--- src/rtl/rom_read_arbiter.sv ---
// Round-robin arbiter sharing one ROM read port among NUM_REQ FIFO-fill lanes.
// A one-hot tag pipeline tracks the ROM latency and steers each returned byte to its lane.
module rom_read_arbiter #(
  parameter int NUM_REQ = 9,
  parameter int ADDR_W  = 20,
  parameter int DATA_W  = 8,
  parameter int RD_LAT  = 2
) (
  input  logic                      clk,
  input  logic                      reset,
  input  logic                      enable_i,
  input  logic [NUM_REQ-1:0]        req_i,
  input  logic [NUM_REQ*ADDR_W-1:0] req_addr_i,
  input  logic [NUM_REQ-1:0]        fifo_afull_i,
  output logic [NUM_REQ-1:0]        gnt_o,
  output logic [ADDR_W-1:0]         rom_addr_o,
  output logic                      rom_en_o,
  input  logic [DATA_W-1:0]         rom_data_i,
  output logic [DATA_W-1:0]         wr_data_o,
  output logic [NUM_REQ-1:0]        wr_en_o,
  output logic                      idle_o
);

  localparam int IDX_W = (NUM_REQ > 1) ? $clog2(NUM_REQ) : 1;

  localparam logic [1:0] ST_IDLE  = 2'd0;
  localparam logic [1:0] ST_RUN   = 2'd1;
  localparam logic [1:0] ST_DRAIN = 2'd2;

  logic [1:0]         state_q, state_d;
  logic [IDX_W-1:0]   rr_ptr_q, rr_ptr_d;
  logic [NUM_REQ-1:0] gnt_q, gnt_d;
  logic [ADDR_W-1:0]  rom_addr_q, rom_addr_d;
  logic               rom_en_q;
  logic               idle_q, idle_d;
  logic [NUM_REQ-1:0] tag_q [RD_LAT];

  logic               grant_ok_s;
  logic               any_req_s;
  logic               inflight_s;
  logic [NUM_REQ-1:0] elig_s;
  logic               win_valid_s;
  logic [IDX_W-1:0]   win_idx_s;
  logic [IDX_W:0]     sum_s;
  logic [IDX_W:0]     cand_s;
  logic               hit_s;

  // A lane granted last cycle still shows req this cycle, so it is masked out.
  always_comb begin
    grant_ok_s = (state_q == ST_RUN) && enable_i;
    any_req_s  = |req_i;
    elig_s     = req_i & ~fifo_afull_i & ~gnt_q & {NUM_REQ{grant_ok_s}};
  end

  always_comb begin
    win_valid_s = 1'b0;
    win_idx_s   = '0;
    sum_s       = '0;
    cand_s      = '0;
    hit_s       = 1'b0;
    for (int i = 1; i <= NUM_REQ; i++) begin
      sum_s       = {1'b0, rr_ptr_q} + (IDX_W+1)'(i);
      cand_s      = (sum_s >= (IDX_W+1)'(NUM_REQ)) ? (sum_s - (IDX_W+1)'(NUM_REQ)) : sum_s;
      hit_s       = elig_s[cand_s[IDX_W-1:0]] & ~win_valid_s;
      win_idx_s   = hit_s ? cand_s[IDX_W-1:0] : win_idx_s;
      win_valid_s = win_valid_s | hit_s;
    end
  end

  // Reads that will still be in the tag pipeline after the next shift.
  always_comb begin
    inflight_s = |gnt_q;
    for (int i = 0; i < RD_LAT - 1; i++) begin
      inflight_s = inflight_s | (|tag_q[i]);
    end
  end

  always_comb begin
    gnt_d = '0;
    if (win_valid_s) begin
      gnt_d[win_idx_s] = 1'b1;
    end else begin
      gnt_d = '0;
    end
    rr_ptr_d   = win_valid_s ? win_idx_s : rr_ptr_q;
    rom_addr_d = win_valid_s ? req_addr_i[win_idx_s*ADDR_W +: ADDR_W] : rom_addr_q;
  end

  always_comb begin
    state_d = state_q;
    case (state_q)
      ST_IDLE: begin
        state_d = (enable_i && any_req_s) ? ST_RUN : ST_IDLE;
      end
      ST_RUN: begin
        if (!enable_i) begin
          state_d = ST_DRAIN;
        end else if (!any_req_s) begin
          state_d = inflight_s ? ST_DRAIN : ST_IDLE;
        end else begin
          state_d = ST_RUN;
        end
      end
      ST_DRAIN: begin
        if (!inflight_s) begin
          state_d = ST_IDLE;
        end else if (enable_i && any_req_s) begin
          state_d = ST_RUN;
        end else begin
          state_d = ST_DRAIN;
        end
      end
      default: begin
        state_d = ST_IDLE;
      end
    endcase
    idle_d = (state_d == ST_IDLE) && !inflight_s && !(|gnt_d);
  end

  always_ff @(posedge clk or negedge reset) begin
    if (!reset) begin
      state_q    <= ST_IDLE;
      rr_ptr_q   <= IDX_W'(NUM_REQ - 1);
      gnt_q      <= '0;
      rom_addr_q <= '0;
      rom_en_q   <= 1'b0;
      idle_q     <= 1'b1;
    end else begin
      state_q    <= state_d;
      rr_ptr_q   <= rr_ptr_d;
      gnt_q      <= gnt_d;
      rom_addr_q <= rom_addr_d;
      rom_en_q   <= win_valid_s;
      idle_q     <= idle_d;
    end
  end

  // Tag pipeline shifts unconditionally; its last stage is the FIFO write strobe.
  always_ff @(posedge clk or negedge reset) begin
    if (!reset) begin
      for (int i = 0; i < RD_LAT; i++) begin
        tag_q[i] <= '0;
      end
    end else begin
      tag_q[0] <= gnt_q;
      for (int i = 1; i < RD_LAT; i++) begin
        tag_q[i] <= tag_q[i-1];
      end
    end
  end

  assign gnt_o      = gnt_q;
  assign rom_addr_o = rom_addr_q;
  assign rom_en_o   = rom_en_q;
  assign wr_en_o    = tag_q[RD_LAT-1];
  assign wr_data_o  = rom_data_i;
  assign idle_o     = idle_q;

endmodule

--- config.mk ---
export PLATFORM = ihp-sg13g2
export DESIGN_NAME = rom_read_arbiter
export DESIGN_NICKNAME = d
export VERILOG_FILES = /design/src/rtl/rom_read_arbiter.sv
export SDC_FILE = /design/constraint.sdc
export NUM_CORES = 1
export LEC_CHECK = 0
export ABC_AREA = 1
export BUFFER_PORTS_ARGS = -buffer_cell sg13g2_buf_2
export CAP_MARGIN = 20
export CELL_PAD_IN_SITES_DETAIL_PLACEMENT = 1
export CELL_PAD_IN_SITES_GLOBAL_PLACEMENT = 1
export CORE_UTILIZATION = 37
export CTS_CLUSTER_SIZE = 7
export DETAILED_ROUTE_END_ITERATION = 10
export GPL_ROUTABILITY_DRIVEN = 1
export PLACE_DENSITY = 0.93
export SYNTH_ARGS = -nofsm -noshare
export SYNTH_HDL_FRONTEND = slang
export SYNTH_SLANG_ARGS = --single-unit
--- constraint.sdc ---
create_clock -name clk -period 2.6 [get_ports clk]
set_input_delay 0.39 -clock clk [delete_from_list [all_inputs] [get_ports clk]]
set_output_delay 0.39 -clock clk [all_outputs]
set_load 0.05 [all_outputs]
==> results of run 1 <==
## area by class of cell
| type | instances | share of cell area [%] |
|---|---|---|
| clock buffers | 9 | 1.31 |
| clock inverters | 1 | 0.0337 |
| inverters | 77 | 3.02 |
| multi-input cells | 732 | 43.1 |
| flip-flops and latches | 55 | 16.7 |
| repair buffers | 581 | 35.8 |
## routing by layer
metal   share of wire, %  GRT usage [%]  up-vias
Metal5              0.38              0        -
Metal3                34           20.4     1283
Metal4                21           4.22       44
Metal1                 -              -     4084
Metal2                45           39.8     4996
## worst paths after layout
path | start | cells past startpoint | slack (ns) | to
worst min register to register | tag_q[14]$_DFF_PN0_ | 0 | 0.21 | wr_en_o[5]$_DFF_PN0_
worst max-delay path | rr_ptr_q[3]$_DFFE_PN1P_ | 29 | -0.58 | rom_addr_o[3]$_DFFE_PN0P_
worst min-delay path | tag_q[14]$_DFF_PN0_ | 0 | 0.21 | wr_en_o[5]$_DFF_PN0_
min in group asynchronous | reset | 1 | 0.45 | rom_addr_o[4]$_DFFE_PN0P_
worst max register to register | rr_ptr_q[3]$_DFFE_PN1P_ | 29 | -0.58 | rom_addr_o[3]$_DFFE_PN0P_
max in group asynchronous | reset | 3 | 1.52 | rom_en_o$_DFF_PN0_
## worst register-to-register path, delay by kind of cell, from the launching register on
kind            cells  stage delay, ns
simple gates       15            1.42
buf+inv            11            1.07
compound gates      3            0.29
flops               1            0.25
## repair_timing
action                                  CTS  global route
resized for setup                        72           192
setup buffers                            30            62
hold buffers                              0             0
pin swaps                                33            81
endpoints found under the setup margin   33            33
## cells by family after synthesis
group | share of synthesized area (%)
flip-flops | 26.1
buffers and inverters | 12.6
AO/OA/AOI/OAI | 11.8
AND/OR/NAND/NOR | 49.0
XOR/XNOR | 0.563
## flip-flops by register name, summed over array words and instances (netlist names)
name and cells:
gnt_o 9, wr_en_o 9, state_q 2, idle_o 1
tag_q 9, rom_addr_o 20, rr_ptr_q 4, rom_en_o 1
## per-stage QoR
step | worst slack [ns] | hold WS, ns | cells | cell area, um^2
final | -0.580 | 0.214 | 1455 | 16200
after detailed placement | -0.418 | 0.198 | 1358 | 13900
after global placement | -0.229 | 0.195 | 1358 | 13900
after global routing | -0.711 | 0.219 | 1455 | 16200
after floorplan | 0.247 | 0.193 | 924 | 10300
after CTS | -0.128 | 0.206 | 1398 | 14700
## cell usage in the layout, fill, tap and decap left out
master    netlist  final
buf_2           7    289
buf_1          25    236
nand2_1       223    159
nand3_1       106    106
nand2_2        23     87
nor2_1        107     66
inv_1          69     60
nor2_2         16     57
a21oi_1        76     54
dfrbpq_1       55     50
buf_8          15     43
nor2b_2        17     42
nor2b_1        60     35
o21ai_1        28     28
a21oi_2         2     24
a22oi_1        20     20
nor3_1         23     18
buf_16          2     11
buf_4          11     11
inv_2           5     10
nor3_2          3      8
inv_4           3      7
nor4_1          7      6
dfrbpq_2        0      5
nand2b_2        2      4
nand4_1         4      4
xnor2_1         3      3
nand2b_1        5      3
nor4_2          1      2
a21o_1          2      2
nand3b_1        1      1
xor2_1          1      1
and2_1          1      1
or2_1           1      1
inv_8           0      1
==> results.cfg, run 1 <==
[cells_and_area]
insertedDiodeCount = 0
area_growth_pct = 56.9
regArea_um2 = 2700
nets = 1665
multi_input_area_um2 = 6970
drive_gt1_share_pct = 41.3
fill_cells = 2106
post-route-util_pct = 59.7

[route]
metal3WireLength_mm = 20.9
wl_mm = 60.8
viasPerCell = 7.15
metal2_length_mm = 27.1
drt_first_pass_iters = 5
drc = 0
ant_nets = 0
routedWlPerCell_um = 41.8
wl_metal4_mm = 12.5
drtIter0Drc = 1472
vias = 10407

[clock_tree]
cts_buffers = 9
cts_tree = done
h-tree-depth = 3
clkSlewWorstSetupHoldPaths_ns = 0.04
root_buffer = buf_8
cts.sinks = 55
clock_latency_ns = 0.19
cts_buffer_depth = 2

[floorplanning]
die_y_um = 202
die_area_um2 = 40800
die_w_um = 202
std_cell_rows = 43
ios = 257
taps = 0
start_util_pct = 38.1
core_area_um2 = 27100

[synth]
synth.yosys.seq_area_share_pct = 26.1
synth-seq-cells = 55
ys_top_cells_by_area = dfrbpq_1 26%, nand2_1 16%, nand3_1 9.3%
synth_common_cells = 223 x nand2_1, 107 x nor2_1, 106 x nand3_1
syn_avg_cell_area_um2 = 11.2
synth-main-ff-cell = dfrbpq_1
netlist_area_um2 = 10300
synthesis.nets = 1133
synth_most_common_cell = nand2_1
synth_largest_area_cell = dfrbpq_1
yosysTopAreaCellShare_pct = 26.1
ys_warn_count = 1
yosysUniqueCellTypes = 33
syn_inst = 924

[worst_setup_path]
path_delay_family = simple AND/OR/NAND/NOR gates
worst-path-buf-inv = 11
cpMostUsedCell = buf_2
crit_fanout = 7
start_kind = flip-flop
worstPathRequired_ns = 2.66
cp.arrival_ns = 3.24
cp_slowest_cell = dfrbpq_2
end_kind = flip-flop
cpPeakStageDelay_ns = 0.25
critPathKind = flip-flop to flip-flop

[global_route]
grt_max_degree = 9
grt_pass1_wl_mm = 70.5
gr-total-overflow = 0
antenna_found_initial = 0
first_global_vias = 8913
grt_usage_pct = 15.4

[placed_design]
dp_hpwl_mm = 35.4
port_buffers = 240
gp_congestion = 0.635

[sta]
drv_slew = 0
drv_fanout = 0
finalSetupViolCount = 32
tightestPinTransition_ns = 0.348
slew_headroom_pct = 86.1
fin_ws_ns = -0.580
period_share_pct = 122
fmax_mhz = 314
rsz0062_at_grt = yes
finalClockSkew_ns = 0.00688
finalCriticalPeriod_ns = 3.18
finalSetupTns_ns = -13.95
final-hold-violation-count = 0

[run_status]
violations = setup timing
status = finished, violations left

[run]
cap_violations = 0

[min_path]
hp-class = flip-flop to flip-flop
Power of run 1 is not shown: default switching activity piles up to over one toggle a cycle in this logic, so the estimate is an artifact.
==> run 2, diff against run 1 <==
Settings changed: SKIP_LAST_GASP from default to 1.
==> results.cfg, run 2 (synthesized netlist as in run 1, its figures left out) <==
[floorplanning]
std_cell_rows = 43
die_w_um = 202
ios = 257
die_y_um = 202
core_area_um2 = 27100
start_util_pct = 38.1
taps = 0
die_area_um2 = 40800

[sta]
rsz0062_at_grt = yes
drv_slew = 0
final-hold-violation-count = 0
slew_headroom_pct = 87.1
finalClockSkew_ns = 0.00630
fin_ws_ns = -0.527
fmax_mhz = 320
drv_fanout = 0
tightestPinTransition_ns = 0.324
finalSetupViolCount = 33
period_share_pct = 120
finalCriticalPeriod_ns = 3.13

[route]
routedWlPerCell_um = 39.5
wl_mm = 56.9
vias = 9987
ant_nets = 0
drc = 0
viasPerCell = 6.93
drt_first_pass_iters = 5
drtIter0Drc = 1348

[cells_and_area]
fill_cells = 2148
largest_register_ffs = 20
final_common_cell = buf_2
design_area_um2 = 15800
most-common-layout-cells = 291 x buf_2, 228 x buf_1, 152 x nand2_1
drive_gt1_share_pct = 39.9
area_growth_pct = 52.8
insertedDiodeCount = 0
nets = 1652

[placed_design]
dp_hpwl_mm = 35.4
gp_congestion = 0.635
pre_cts_slack_ns = -0.418
port_buffers = 240
placed_area_um2 = 13900

[clock_tree]
cts_tree = done
root_buffer = buf_8
cts_buffers = 9
clock_latency_ns = 0.19
cts_buffer_depth = 2
holdBufCountCts = 0
cts.sinks = 55
h-tree-depth = 3
clkSlewWorstSetupHoldPaths_ns = 0.04

[worst_setup_path]
end_kind = flip-flop
cp.arrival_ns = 3.18
critPathKind = flip-flop to flip-flop
worstPathRequired_ns = 2.65
cpMostUsedCell = buf_1
crit_fanout = 8
start_kind = flip-flop
cpPeakStageDelay_ns = 0.25
cp_slowest_cell = dfrbpq_2

[run_status]
status = finished, violations left
violations = setup timing

[global_route]
antenna_found_initial = 0
grt_usage_pct = 15.3
first_global_vias = 8904
gr-total-overflow = 0
grt_pass1_wl_mm = 70.3
grt_max_degree = 9

[run]
cap_violations = 0

[min_path]
hp-class = flip-flop to flip-flop
## run 2: worst max-delay path: cells and delay by family (launching register included)
| kind | cells | cell delay, ns |
|---|---|---|
| simple gates | 14 | 1.33 |
| buf+inv | 9 | 0.84 |
| compound gates | 3 | 0.35 |
| flops | 1 | 0.25 |
| xor+xnor | 1 | 0.21 |
## run 2: area by class of cell
| class | instances | area, um^2 | area share [%] |
|---|---|---|---|
| Multi-Input combinational cell | 732 | 6890 | 43.7 |
| Timing Repair Buffer | 568 | 5450 | 34.6 |
| Sequential cell | 55 | 2700 | 17.2 |
| Inverter | 77 | 492 | 3.12 |
| Clock buffer | 9 | 212 | 1.35 |
| Clock inverter | 1 | 5.44 | 0.0346 |
## run 2: path summary, 6_finish.rpt
kind / from / end / slack [ns] / cells past startpoint
setup reg to reg: rr_ptr_q[0]$_DFFE_PN0P_ / rom_addr_o[13]$_DFFE_PN0P_ / -0.53 / 27
setup / recovery: rr_ptr_q[0]$_DFFE_PN0P_ / rom_addr_o[13]$_DFFE_PN0P_ / -0.53 / 27
min in group asynchronous: reset / rom_addr_o[1]$_DFFE_PN0P_ / 0.45 / 1
hold / removal: tag_q[9]$_DFF_PN0_ / wr_en_o[0]$_DFF_PN0_ / 0.21 / 0
hold reg to reg: tag_q[9]$_DFF_PN0_ / wr_en_o[0]$_DFF_PN0_ / 0.21 / 0
max in group asynchronous: reset / rr_ptr_q[2]$_DFFE_PN0P_ / 1.51 / 3
## run 2: metrics by stage
stage	setup TNS, ns	util (%)	instances	hold slack [ns]
6_report	-12.18	58.2	1442	0.206
3_5_place_dp	-9.99	51.3	1358	0.198
3_3_place_gp	-4.63	51.3	1358	0.195
5_1_grt	-15.52	58.2	1442	0.205
2_1_floorplan	0	-	924	0.193
4_1_cts	-1.88	54.1	1398	0.206
## run 2: metal layers
layer	wire length, um	up-vias	part of all wire (%)	global-route usage, %
Metal1	-	4056	-	-
Metal2	26200	4803	46	39.6
Metal3	20100	1098	35	20.1
Metal4	10600	30	19	4.37
Metal5	97	-	0.17	0.0763
## run 2: what timing repair did
item	CTS	global route
setup endpoints to repair	33	33
endpoints found under the hold margin	0	0
setup buffers	30	45
gates resized for setup	70	164
pin swaps	33	73
Power of run 2 is left out for the same reason.
==> run 3, diff against run 2 <==
Settings changed: CELL_PAD_IN_SITES_DETAIL_PLACEMENT 1 to default, CELL_PAD_IN_SITES_GLOBAL_PLACEMENT 1 to default, CORE_UTILIZATION 37 to 45, PLACE_DENSITY 0.93 to 0.83.
==> results.cfg, run 3 (synthesized netlist as in run 1, its figures left out) <==
[run_status]
status = finished, violations left
violations = setup timing

[worst_setup_path]
startpoint = rr_ptr_q[0]$_DFFE_PN0P_
crit_fanout = 8
worstReg2RegEnd = rom_addr_o[19]$_DFFE_PN0P_
regToRegStartpoint = rr_ptr_q[0]$_DFFE_PN0P_
start_kind = flip-flop
r2r_slack_ns = -0.05
cp_slowest_cell = dfrbpq_2
cp.arrival_ns = 2.71
end_kind = flip-flop
critPathKind = flip-flop to flip-flop
cpMostUsedCell = nor2_2
worstPathRequired_ns = 2.66
cpPeakStageDelay_ns = 0.23
worst-r2r-cell-count = 27

[sta]
drv_slew = 0
finalSetupViolCount = 15
slew_headroom_pct = 89.7
whs_ns = 0.203
final-hold-violation-count = 0
fin_ws_ns = -0.0479
rsz0062_at_grt = yes
tightestPinTransition_ns = 0.259
finalClockSkew_ns = 0.00446
fmax_mhz = 378
drv_fanout = 0
finalCriticalPeriod_ns = 2.65
period_share_pct = 102

[floorplanning]
die_w_um = 186
std_cell_rows = 39
die_y_um = 186
core_area_um2 = 22200
taps = 0
die_area_um2 = 34700
ios = 257
start_util_pct = 46.4

[global_route]
antenna_found_initial = 0
grtUsagemetal4_pct = 0.142
grt_pass1_wl_mm = 47.9
use_metal2_pct = 29.1
use_metal3_pct = 19.7
gr-total-overflow = 0
first_global_vias = 7346
grt_max_degree = 9
grt_usage_pct = 12.0
busiest_layer = Metal2

[min_path]
hp-class = flip-flop to flip-flop
min_path_cells = 0
hold_path_startpoint = tag_q[14]$_DFF_PN0_
hold_end = wr_en_o[5]$_DFF_PN0_

[clock_tree]
cts_tree = done
clkSlewWorstSetupHoldPaths_ns = 0.03
cts_buffers = 9
cts.sinks = 55
cts_buffer_depth = 2
clock_latency_ns = 0.17
h-tree-depth = 3
root_buffer = buf_8

[route]
drtIter0Drc = 546
vias = 7742
drc = 0
routedWlPerCell_um = 24.2
drt_first_pass_iters = 5
ant_nets = 0
wl_mm = 33.0
viasPerCell = 5.68

[cells_and_area]
most-common-layout-cells = 280 x buf_2, 187 x nand2_1, 174 x buf_1
insertedDiodeCount = 0
final_common_cell = buf_2
area_growth_pct = 41.6
largest_register_ffs = 20
nets = 1574
drive_gt1_share_pct = 35.4
post-route-util_pct = 65.7

[run]
cap_violations = 0

[placed_design]
dp_hpwl_mm = 27.8
port_buffers = 240
gp_congestion = 0.652
run 3: repair_timing:
| item | 4_1_cts | 5_1_grt |
|---|---|---|
| resized for setup | 8 | 113 |
| setup buffers | 5 | 29 |
| pin swaps | 5 | 43 |
| endpoints found under the setup margin | 24 | 30 |
| cloned | 0 | 0 |
| hold buffers | 0 | 0 |
run 3: worst max-delay path by stage:
stage	endpoint	slack (ns)	cells past startpoint
2_1_floorplan	rom_addr_o[14]$_DFFE_PN0P_	0.25	29
3_3_place_gp	rom_addr_o[1]$_DFFE_PN0P_	-0.17	25
3_5_place_dp	rom_addr_o[10]$_DFFE_PN0P_	-0.30	25
4_1_cts	rom_addr_o[10]$_DFFE_PN0P_	-0.0004	27
5_1_grt	rom_addr_o[19]$_DFFE_PN0P_	-0.24	27
6_report	rom_addr_o[19]$_DFFE_PN0P_	-0.05	27
run 3: metal layers:
layer | routed length [um] | part of all wire, % | up-vias
Metal1 | - | - | 3899
Metal2 | 16300 | 49 | 3495
Metal3 | 14600 | 44 | 346
Metal4 | 2120 | 6.4 | 2
Metal5 | 20 | 0.061 | -
run 3: through the flow:
stage	worst slack, ns	instance area (um^2)	setup TNS [ns]	cells
2_1_floorplan	0.247	10300	0	924
3_3_place_gp	-0.167	13600	-2.87	1321
3_5_place_dp	-0.303	13600	-5.27	1321
4_1_cts	-0.000354	13900	-0.000354	1336
5_1_grt	-0.238	14600	-4.23	1364
6_report	-0.0479	14600	-0.334	1364
run 3: layout make-up:
class / count / area, um^2
fill: 1189 / 7630
multi-input combinational: 732 / 6650
timing repair buffer: 490 / 4580
sequential: 55 / 2700
inverter: 77 / 452
clock buffer: 9 / 212
clock inverter: 1 / 5.44
run 3: worst max-delay path: cells and delay by family, from the launching register on:
family                    cells  cell delay [ns]
and+or+nand+nor              17             1.34
buffers and inverters         7             0.68
DFF                           1             0.23
xor gates and xnor gates      1             0.14
AOI/OAI and AO/OA             2             0.13
Power of run 3 is left out for the same reason.
